[config.mk]
export PLATFORM = ihp-sg13g2
export DESIGN_NAME = seq_muldiv_alu
export DESIGN_NICKNAME = d
export VERILOG_FILES = /design/src/rtl/seq_muldiv_alu.sv
export SDC_FILE = /design/constraint.sdc
export NUM_CORES = 1
export LEC_CHECK = 0
export ABC_AREA = 0
export BUFFER_PORTS_ARGS = -buffer_cell sg13g2_buf_4
export CORE_MARGIN = 24
export CORE_UTILIZATION = 43
export CTS_CLUSTER_DIAMETER = 100
export DETAILED_ROUTE_END_ITERATION = 6
export HOLD_SLACK_MARGIN = 0.08
export PLACE_DENSITY = 0.69
export SYNTH_ARGS = -nofsm -noshare
export SYNTH_HDL_FRONTEND = slang
export SYNTH_SLANG_ARGS = --single-unit
[constraint.sdc]
create_clock -name Clk -period 2.7 [get_ports Clk]
set_input_delay 0 -clock Clk [delete_from_list [all_inputs] [get_ports Clk]]
set_output_delay 0 -clock Clk [all_outputs]
set_load 0.005 [all_outputs]
[src/rtl/seq_muldiv_alu.sv]
// Multi-cycle signed DIV/MUL/REM/MULH on L-bit operands: one shift-add or
// restoring-divide step per clock, Start/Busy/Done handshake, flag-word pass-through.
//
// state | meaning
// IDLE  | waiting for Start, Busy=0
// RUN   | L iterations on operand magnitudes
// SIGN  | apply sign, build flags, register R/FlagsOut and pulse Done
module seq_muldiv_alu #(
  parameter int L      = 16,
  parameter int OpBits = 2
) (
  input  logic              Clk,
  input  logic              Reset,
  input  logic              Start,
  input  logic [OpBits-1:0] Operation,
  input  logic [L-1:0]      A,
  input  logic [L-1:0]      B,
  input  logic [L-1:0]      FlagsIn,
  output logic              Busy,
  output logic              Done,
  output logic [L-1:0]      R,
  output logic [L-1:0]      FlagsOut
);

  localparam int CW = $clog2(L);
  localparam logic [OpBits-1:0] OP_DIV  = OpBits'(0);
  localparam logic [OpBits-1:0] OP_MUL  = OpBits'(1);
  localparam logic [OpBits-1:0] OP_REM  = OpBits'(2);
  localparam logic [OpBits-1:0] OP_MULH = OpBits'(3);

  typedef enum logic [1:0] {S_IDLE, S_RUN, S_SIGN} state_t;

  state_t            state_q, state_d;
  logic [OpBits-1:0] op_q, op_d;
  logic [L-1:0]      a_mag_q, a_mag_d, b_mag_q, b_mag_d;
  logic              sa_q, sa_d, sb_q, sb_d;
  logic [L-1:0]      fin_q, fin_d;
  logic [CW-1:0]     cnt_q, cnt_d;
  logic [L-1:0]      acc_q, acc_d, lo_q, lo_d;
  logic [L-1:0]      r_q, r_d, fo_q, fo_d;
  logic              done_q, done_d;

  logic              is_mul, neg_w;
  logic [L-1:0]      a_abs, b_abs, q_w, rm_w, res_w;
  logic [L:0]        add_w, shift_w, sub_w;
  logic [2*L-1:0]    prod_w, sprod_w;
  logic [3:0]        flg_w;

  always_comb begin
    state_d = state_q;
    op_d    = op_q;
    a_mag_d = a_mag_q;
    b_mag_d = b_mag_q;
    sa_d    = sa_q;
    sb_d    = sb_q;
    fin_d   = fin_q;
    cnt_d   = cnt_q;
    acc_d   = acc_q;
    lo_d    = lo_q;
    r_d     = r_q;
    fo_d    = fo_q;
    done_d  = 1'b0;

    a_abs   = A[L-1] ? -A : A;
    b_abs   = B[L-1] ? -B : B;
    is_mul  = (op_q == OP_MUL) || (op_q == OP_MULH);
    neg_w   = sa_q ^ sb_q;
    add_w   = {1'b0, acc_q} + {1'b0, a_mag_q};
    shift_w = {acc_q, lo_q[L-1]};
    sub_w   = shift_w - {1'b0, b_mag_q};
    prod_w  = {acc_q, lo_q};
    // Two's-complement negation of zero is zero, so no -0 can arise.
    sprod_w = neg_w ? -prod_w : prod_w;
    q_w     = neg_w ? -lo_q : lo_q;
    rm_w    = sa_q ? -acc_q : acc_q;
    res_w   = '0;
    flg_w   = fin_q[3:0];

    case (state_q)
      S_IDLE: begin
        if (Start) begin
          state_d = S_RUN;
          op_d    = Operation;
          sa_d    = A[L-1];
          sb_d    = B[L-1];
          a_mag_d = a_abs;
          b_mag_d = b_abs;
          fin_d   = FlagsIn;
          cnt_d   = CW'(L - 1);
          acc_d   = '0;
          lo_d    = ((Operation == OP_MUL) || (Operation == OP_MULH)) ? b_abs : a_abs;
        end
      end
      S_RUN: begin
        if (is_mul) begin
          if (lo_q[0]) begin
            acc_d = add_w[L:1];
            lo_d  = {add_w[0], lo_q[L-1:1]};
          end else begin
            acc_d = {1'b0, acc_q[L-1:1]};
            lo_d  = {acc_q[0], lo_q[L-1:1]};
          end
        end else if (!sub_w[L]) begin
          acc_d = sub_w[L-1:0];
          lo_d  = {lo_q[L-2:0], 1'b1};
        end else begin
          acc_d = shift_w[L-1:0];
          lo_d  = {lo_q[L-2:0], 1'b0};
        end
        if (cnt_q == '0) state_d = S_SIGN;
        else             cnt_d   = cnt_q - 1'b1;
      end
      S_SIGN: begin
        case (op_q)
          OP_DIV, OP_REM: begin
            if (b_mag_q == '0) begin
              res_w      = '0;
              flg_w[2:0] = 3'b010;
            end else begin
              res_w    = (op_q == OP_DIV) ? q_w : rm_w;
              flg_w[0] = |acc_q;
              flg_w[1] = 1'b0;
              // Only |A|=2^(L-1), |B|=1 with positive sign overflows the quotient.
              flg_w[2] = (op_q == OP_DIV) && lo_q[L-1] && !neg_w;
            end
          end
          OP_MUL: begin
            res_w    = sprod_w[L-1:0];
            flg_w[3] = !((&sprod_w[2*L-1:L-1]) || !(|sprod_w[2*L-1:L-1]));
          end
          default: res_w = sprod_w[2*L-1:L];
        endcase
        r_d     = res_w;
        fo_d    = {fin_q[L-1:4], flg_w};
        done_d  = 1'b1;
        state_d = S_IDLE;
      end
      default: state_d = S_IDLE;
    endcase
  end

  always_ff @(posedge Clk) begin
    if (Reset) begin
      state_q <= S_IDLE;
      op_q    <= '0;
      a_mag_q <= '0;
      b_mag_q <= '0;
      sa_q    <= 1'b0;
      sb_q    <= 1'b0;
      fin_q   <= '0;
      cnt_q   <= '0;
      acc_q   <= '0;
      lo_q    <= '0;
      r_q     <= '0;
      fo_q    <= '0;
      done_q  <= 1'b0;
    end else begin
      state_q <= state_d;
      op_q    <= op_d;
      a_mag_q <= a_mag_d;
      b_mag_q <= b_mag_d;
      sa_q    <= sa_d;
      sb_q    <= sb_d;
      fin_q   <= fin_d;
      cnt_q   <= cnt_d;
      acc_q   <= acc_d;
      lo_q    <= lo_d;
      r_q     <= r_d;
      fo_q    <= fo_d;
      done_q  <= done_d;
    end
  end

  assign Busy     = (state_q != S_IDLE);
  assign Done     = done_q;
  assign R        = r_q;
  assign FlagsOut = fo_q;

endmodule

==> impl_metrics.toml, run 1 <==
[outcome]
outcome = "finished, violations left"
violations = "max-fanout violations"

[layout]
drive_gt1_share_pct = 9.65
finalInstanceArea_um2 = 22500
diodes = 0
most-common-layout-cells = "202 x nor2_1, 160 x nand2_1, 139 x a21oi_1"
nets = 1749
area_delta_synth_final_pct = 21.5
layout_commonest_cell = "nor2_1"

[flow_run]
cap_violations = 0

[yosys]
avgSynthCellArea_um2 = 13.4
ys_types = 43
ys_ff_latch = 123
synth_seq_area_share_pct = 32.6
synth_area_um2 = 18500
ys_warn_count = 1
syn_inst = 1378

[clock_network]
clockBufferDepth = 3
clock_sinks = 123
numCtsBuffers = 49
cts-root-buf = "buf_8"
clock_latency_ps = 380
htreeDepth = 5
post-cts-setup-buffers = 0
clk_pin_slew_ps = 30
cts_tree = "built"

[drt]
vias = 10400
drc = 0
antenna_left = 0
drt_iter0_markers = 736
dr.pass1.iters = 4
vias_per_cell = 6.14
wl_per_cell_um = 25.4
drt_wl_total_um = 43200

[global_routing]
use_metal3_pct = 13.2
overflow = 0
grt_max_degree = 17
global_route.usage.total_pct = 8.68
grt_pass1_wl_um = 66900
antenna_found_initial = 0
metal4_usage_pct = 0.299
grt_pass1_vias = 10100
busiest_layer = "Metal2"
grtUsagemetal2_pct = 22.2

[setup_path]
cp_top_family = "compound AO/OA/AOI/OAI gates"
crit_type = "flop to flop"
required_ps = 2930
critPathMaxFanout = 8
cpMaxStageDelayCell = "a221oi_1"
end_kind = "flop"
critPathBufInv = 3
crit_path_max_incr_delay_ps = 380
worstSetupStartpointType = "flop"
worstPathArrival_ps = 2610
crit_path_cell_trace = "buf_1 -> nor2b_1 -> a21oi_1 -> o21ai_1 -> a22oi_1 -> o21ai_1 -> a21oi_2 -> a221oi_1 -> xnor2_1 -> buf_2 -> buf_1 -> or4_2 -> nand4_1"

[timing]
final.setup.tns_ps = 0
slew_violations = 0
rsz0062_at_grt = "no"
finalSetupViolCount = 0
clock_skew_ps = 19.3
whs_ps = 180
drv_fanout = 1
period_share_pct = 88.0
maxSlewHeadroom_pct = 83.4
max_freq_ghz = 0.421
hold_violations = 0
worst_pin_slew_ps = 415
min_period_ps = 2380

[power_and_ir_drop]
p_leak_uw = 1.38
powerDensity_nw_per_um2 = 287
peakVddDrop_uv = 5510

[placed_design]
numPortBuffers = 86
hpwl_um = 33800
place_congestion = 0.504
placement.cell_area_um2 = 19900

[die]
dieArea_um2 = 65300
core_area_um2 = 42300
fp.dieW_um = 255
num_rows = 54
die_h_um = 255
start_util_pct = 43.7
pin_count = 87
nWellTaps = 0

[worst_hold_path]
hp-class = "input pin to flop"
cells by family after synthesis:
family	share of synthesized area [%]
and+or+nand+nor	29.1
AOI/OAI and AO/OA	16.9
buffers and inverters	10.3
DFF	32.6
xor gates and xnor gates	8.47
muxes	2.66
other	0.0392
final timing paths:
| path | start | end | slack (ps) | depth (start not counted) |
|---|---|---|---|---|
| min reg2reg | cnt_q[2] | cnt_q[2] | 290 | 2 |
| max reg2reg | b_mag_q[8] | acc_q[5] | 320 | 13 |
| max | b_mag_q[8] | acc_q[5] | 320 | 13 |
| min | FlagsIn[7] | fin_q[7] | 180 | 4 |
layout make-up:
type	instances	area [um^2]
Clock inverter	5	27.2
Fill cell	2427	19800
Inverter	38	209
Sequential cell	123	6030
Timing Repair Buffer	280	3270
Tie cell	123	893
Clock buffer	49	1500
Multi-Input combinational cell	1081	10600
what timing repair did:
item,in CTS,in global routing
hold buffers,67,0
setup endpoints to repair,0,0
gates resized for setup,0,0
endpoints found under the hold margin,66,0
registers in the layout (all words and copies together) (netlist names):
| signal | flops |
|---|---|
| sa_q | 1 |
| b_mag_q | 16 |
| state_q | 2 |
| fin_q | 16 |
| a_mag_q | 16 |
| FlagsOut | 16 |
| acc_q | 16 |
| lo_q | 16 |
| cnt_q | 4 |
| sb_q | 1 |
| op_q | 2 |
| R | 16 |
| Done | 1 |
metrics by stage:
stage,cells,setup slack [ps],power [uW],util [%]
after floorplan,1500,810,3650,-
after global placement,1578,503,3880,46.9
after detailed placement,1578,426,3900,46.9
after CTS,1699,408,6460,53.1
after global routing,1699,124,6720,53.1
final,1699,324,6460,53.1
Yosys cell counts (all sizes together):
| cell | instances | area share, % |
|---|---|---|
| nand4 | 13 | 0.76 |
| nand2b | 21 | 1.1 |
| nor2b | 34 | 1.7 |
| xor2 | 34 | 2.7 |
| buf | 135 | 9.2 |
| nor4 | 27 | 1.7 |
| nand3 | 37 | 1.8 |
| nor2 | 203 | 8.0 |
| nand2 | 161 | 6.3 |
| a221oi | 22 | 1.7 |
| o21ai | 103 | 5.0 |
| or2 | 17 | 0.84 |
| or3 | 4 | 0.27 |
| and4 | 2 | 0.16 |
| a21oi | 145 | 7.3 |
| and3 | 3 | 0.21 |
| and2 | 30 | 1.5 |
| or4 | 20 | 1.6 |
| nand3b | 8 | 0.55 |
| tiehi | 1 | 0.039 |
| a22oi | 29 | 1.7 |
| dfrbpq | 123 | 33 |
| a21o | 16 | 1.1 |
| mux2 | 27 | 2.7 |
| nor3 | 51 | 2.6 |
| inv | 38 | 1.1 |
| xnor2 | 74 | 5.8 |
worst register-to-register path: stages (launching register included):
cell,delay [ps]
dfrbpq_1,230
buf_1,140
nor2b_1,120
a21oi_1,80
o21ai_1,130
a22oi_1,150
o21ai_1,160
a21oi_2,60
a221oi_1,380
xnor2_1,270
buf_2,190
buf_1,130
or4_2,110
nand4_1,100
per-layer routing:
metal	routed length (um)	share of wire [%]
Metal2	22900	53
Metal3	18200	42
Metal5	35	0.081
Metal4	2070	4.8
power breakdown:
group | internal, uW | switching, uW | total [uW]
sequential | 2630 | 97.4 | 2720
clock | 1760 | 721 | 2480
combinational | 518 | 736 | 1250
total | 4900 | 1550 | 6460
No activity file was read; power rests on OpenSTA's default activity.
==> inputs of run 2 (changes only) <==
- CORE_UTILIZATION: 43 -> 61
- PLACE_DENSITY: 0.69 -> 0.9
==> run 2 against run 1 <==
Against the previous run: the run still ends with max-fanout violations unresolved; clock skew decreased by 7.0 ps; via count rose by 15%; wire length rose by 21%; first-iteration DRC count up 78%; cell count unchanged; total power rose by 2.3%; clock power is 3% higher; sequential power hardly changed; register-to-register slack got worse by 110 ps.
==> impl_metrics.toml, run 2 (same netlist as run 1, synthesis figures left out) <==
[placed_design]
numPortBuffers = 86
place_congestion = 0.532
placement.cell_area_um2 = 19900
hpwl_um = 32500

[layout]
drive_gt1_share_pct = 9.59
nets = 1749
most-common-layout-cells = "202 x nor2_1, 160 x nand2_1, 139 x a21oi_1"
area_delta_synth_final_pct = 21.4
layout_commonest_cell = "nor2_1"
diodes = 0
finalInstanceArea_um2 = 22500
num-fill-cells = 1117

[outcome]
violations = "max-fanout violations"
outcome = "finished, violations left"

[power_and_ir_drop]
p_sw_share_pct = 25.9
powerDensity_nw_per_um2 = 294
pwr-share-comb_pct = 20.0
seqPwrFrac_pct = 41.4
p_leak_uw = 0.643
p_sw_uw = 1710
power_frac_clock_pct = 38.6
peakVddDrop_uv = 8620
p_int_uw = 4900

[global_routing]
global_route.usage.total_pct = 14.0
grt_max_degree = 17
antenna_found_initial = 0
overflow = 0
grt_pass1_vias = 11000
grt_pass1_wl_um = 79300

[drt]
wl_per_cell_um = 30.7
drc = 0
vias = 12000
vias_per_cell = 7.04
drt_wl_total_um = 52100
antenna_left = 0
drt_iter0_markers = 1309
dr.pass1.iters = 6

[die]
core_area_um2 = 29600
pin_count = 87
dieArea_um2 = 49400
nWellTaps = 0
die_h_um = 222
start_util_pct = 62.6
fp.dieW_um = 222
num_rows = 45

[timing]
max_freq_ghz = 0.402
drv_fanout = 1
rsz0062_at_grt = "no"
slew_violations = 0
min_period_ps = 2490
period_share_pct = 92.1
hold_violations = 0
finalSetupViolCount = 0
maxSlewHeadroom_pct = 78.5
final.setup.tns_ps = 0
worst_pin_slew_ps = 539
clock_skew_ps = 12.3

[setup_path]
crit_path_max_incr_delay_ps = 420
cpMaxStageDelayCell = "xnor2_1"
cpMostUsedCell = "a21oi_2"
endpoint = "acc_q[7]"
crit_type = "flop to flop"
crit_path_start = "b_mag_q[2]"
r2r_slack_ps = 210
r2r_end = "acc_q[7]"
crit_path_cell_trace = "nor2b_1 -> or3_1 -> a21oi_2 -> nand2b_1 -> a21oi_2 -> a21oi_2 -> a221oi_1 -> xnor2_1 -> buf_2 -> buf_2 -> or4_1 -> nand3_1"
end_kind = "flop"
rr_worst_depth = 12
worstPathArrival_ps = 2720
worstSetupStartpointType = "flop"
r2r_start = "b_mag_q[2]"
required_ps = 2940
critPathMaxFanout = 8

[clock_network]
clock_latency_ps = 380
cts-root-buf = "buf_8"
clock_sinks = 123
clockBufferDepth = 3
clk_pin_slew_ps = 20
numCtsBuffers = 49
cts_resized = 0
cts_tree = "built"
post-cts-setup-buffers = 0
htreeDepth = 5

[worst_hold_path]
hp-class = "input pin to flop"

[flow_run]
cap_violations = 0
[run 2: cell types whose count changed in the layout (fill, tap and decap cells not counted), sizes merged]
cell	previous run	this run
buf	262	264
dlygate4sd3	67	65
[run 2: area by class of cell]
class                           instances  area (um^2)  area share (%)
Clock buffer                           49         1500            6.69
Clock inverter                          5         27.2           0.121
Inverter                               38          209           0.928
Multi-Input combinational cell       1081        10600            47.0
Sequential cell                       123         6030            26.8
Tie cell                              123          893            3.97
Timing Repair Buffer                  280         3250            14.5
[run 2: worst max-delay path: cells and delay by family (launching register included)]
kind / cells / cell delay (ps)
DFF: 1 / 270
buffers and inverters: 2 / 310
xor gates and xnor gates: 1 / 420
AOI/OAI and AO/OA: 4 / 770
and+or+nand+nor: 5 / 570
[run 2: worst min path at each step]
stage                startpoint          to  cells after the start
finish               FlagsIn[1]    fin_q[1]                      4
global route        FlagsIn[14]   fin_q[14]                      4
CTS                 FlagsIn[12]   fin_q[12]                      4
detailed placement   FlagsIn[7]    fin_q[7]                      3
global placement    FlagsIn[14]   fin_q[14]                      3
floorplan                  A[0]  a_mag_q[0]                      2
[run 2: metal layers]
layer   vias up  wire [um]  track usage (%)
Metal1     5296          -                -
Metal2     5527      24500             36.7
Metal3     1093      19200             18.4
Metal4       42       8150             3.51
Metal5        -        320                0
[run 2: power by group through the flow]
stage	combinational [uW]	clock (uW)	sequential (uW)
3_5_place_dp	1140	0	2740
5_1_grt	1420	2640	2750
2_1_floorplan	963	0	2680
6_report	1320	2550	2740
4_1_cts	1240	2500	2730
3_3_place_gp	1110	0	2740
[run 2: timing repair]
item	in CTS	in global routing
setup endpoints to repair	0	0
hold buffers	65	0
hold endpoints to repair	66	0
[run 2: per-stage QoR]
step / util [%] / cells / hold slack (ps) / power, uW / setup WS (ps)
floorplan: - / 1500 / 106 / 3650 / 810
global placement: 67.3 / 1580 / 170 / 3850 / 459
detailed placement: 67.3 / 1580 / 173 / 3890 / 330
CTS: 76.0 / 1699 / 161 / 6470 / 244
global route: 76.0 / 1699 / 139 / 6800 / 39.9
finish: 76.0 / 1699 / 188 / 6610 / 214
==> inputs of run 3 (changes only) <==
- CORE_UTILIZATION: 61 -> 55
- PLACE_DENSITY: 0.9 -> 0.81
- TNS_END_PERCENT: default -> 30
==> run 3 against run 2 <==
Against the previous run: the run still ends with max-fanout violations unresolved; count of clock-buffer cells in the layout stayed put; via count is 11% lower; first-iteration DRC count is 47% lower; clock power is 3% lower; sequential power hardly changed; final area hardly changed; die area is 8.5% higher; worst setup slack better by 87 ps; highest routed layer unchanged; flip-flop and latch count stayed put; fmax is 3.6% higher; critical endpoint is now acc_q[1]; critical path type unchanged; critical path depth is 1 higher; cell count hardly changed.
==> impl_metrics.toml, run 3 (same netlist as run 1, synthesis figures left out) <==
[outcome]
outcome = "finished, violations left"
violations = "max-fanout violations"

[setup_path]
rr_worst_depth = 13
worstSetupStartpointType = "flop"
cpMaxStageDelayCell = "a221oi_1"
r2r_end = "acc_q[1]"
crit_path_start = "b_mag_q[8]"
crit_path_cell_trace = "buf_1 -> nor2b_1 -> a21oi_1 -> o21ai_1 -> a22oi_1 -> o21ai_1 -> a21oi_2 -> a221oi_1 -> xnor2_1 -> buf_2 -> buf_1 -> or4_2 -> nand3_1"
end_kind = "flop"
critPathMaxFanout = 8
worstPathArrival_ps = 2630
r2r_start = "b_mag_q[8]"
crit_type = "flop to flop"
crit_path_max_incr_delay_ps = 370
required_ps = 2940
r2r_slack_ps = 300

[layout]
drive_gt1_share_pct = 9.66
area_delta_synth_final_pct = 21.5
most-common-layout-cells = "202 x nor2_1, 160 x nand2_1, 139 x a21oi_1"
nets = 1748
diodes = 0
final_util_pct = 69.1
layout_commonest_cell = "nor2_1"
num-fill-cells = 1531

[die]
core_area_um2 = 32600
num_rows = 47
pin_count = 87
dieArea_um2 = 53600
nWellTaps = 0
die_h_um = 231
fp.dieW_um = 231
start_util_pct = 56.8

[power_and_ir_drop]
seqPwrFrac_pct = 42.3
pwr-share-comb_pct = 19.5
powerDensity_nw_per_um2 = 287
p_leak_uw = 0.796
p_int_uw = 4900
p_sw_share_pct = 24.1
p_total_uw = 6450
peakVddDrop_uv = 7910
power_frac_clock_pct = 38.3
p_sw_uw = 1550

[clock_network]
clockBufferDepth = 3
cts_resized = 0
numCtsBuffers = 49
cts_tree = "built"
cts-root-buf = "buf_8"
htreeDepth = 5
clk_pin_slew_ps = 20
clock_latency_ps = 370
post-cts-setup-buffers = 0
post_cts_hold_buffer_count = 68
clock_sinks = 123

[timing]
clock_skew_ps = 9.43
slew_violations = 0
rsz0062_at_grt = "no"
worst_pin_slew_ps = 598
drv_fanout = 1
final.setup.tns_ps = 0
hold_violations = 0
finalSetupViolCount = 0
max_freq_ghz = 0.417
min_period_ps = 2400
maxSlewHeadroom_pct = 76.2
whs_ps = 174
period_share_pct = 88.9

[placed_design]
hpwl_um = 32500
place_congestion = 0.516
numPortBuffers = 86

[global_routing]
grt_pass1_vias = 10200
antenna_found_initial = 0
grt_max_degree = 17
grt_pass1_wl_um = 68800
overflow = 0
global_route.usage.total_pct = 10.7

[drt]
dr.pass1.iters = 5
wl_per_cell_um = 25.6
vias = 10700
drt_wl_total_um = 43500
vias_per_cell = 6.27
drt_iter0_markers = 692
antenna_left = 0
drc = 0

[worst_hold_path]
hp-class = "input pin to flop"
min_path_cells = 4
hold_end = "fin_q[3]"
hold_path.startpoint = "FlagsIn[3]"

[flow_run]
cap_violations = 0
-- run 3: cell types whose count changed in the layout (fill, tap and decap cells not counted) --
| cell | before | now |
|---|---|---|
| buf_1 | 127 | 122 |
| dlygate4sd3_1 | 65 | 68 |
| buf_2 | 2 | 3 |
-- run 3: final cells by class --
type	count	area [um^2]	share of cell area, %
timing repair buffer	279	3270	14.5
multi-input combinational	1081	10600	47.0
inverter	38	209	0.928
clock buffer	49	1500	6.69
sequential	123	6030	26.8
tie	123	893	3.97
clock inverter	5	27.2	0.121
-- run 3: worst max path at each step --
stage                      endpoint  slack, ps
after CTS                  acc_q[1]        370
after global placement     acc_q[1]        490
after floorplan           acc_q[12]        810
after global routing       acc_q[1]         70
after detailed placement   acc_q[1]        370
final                      acc_q[1]        300
-- run 3: power groups by stage --
stage	Clock, uW	Sequential (uW)	Combinational, uW
floorplan	0	2680	963
global route	2570	2740	1380
finish	2470	2730	1260
detailed placement	0	2740	1140
CTS	2470	2730	1220
global placement	0	2740	1120
-- run 3: per-layer routing --
metal | GRT usage (%) | wire, um | vias up
Metal1 | - | - | 5296
Metal2 | 28.0 | 22800 | 4873
Metal3 | 15.6 | 17700 | 478
Metal4 | 0.548 | 3040 | 3
Metal5 | 0 | 6 | -
-- run 3: metrics by stage --
| step | setup WS (ps) | std cells | area [um^2] |
|---|---|---|---|
| after floorplan | 810 | 1500 | 19400 |
| after global placement | 492 | 1576 | 19900 |
| after detailed placement | 368 | 1576 | 19900 |
| after CTS | 367 | 1698 | 22500 |
| after global routing | 72.4 | 1698 | 22500 |
| final | 301 | 1698 | 22500 |
-- run 3: critical path, delay by kind of cell, from the launching register on --
family,cells,cell delay (ps)
AOI/OAI and AO/OA,6,940
buffers and inverters,3,520
and+or+nand+nor,3,350
xor gates and xnor gates,1,280
DFF,1,180
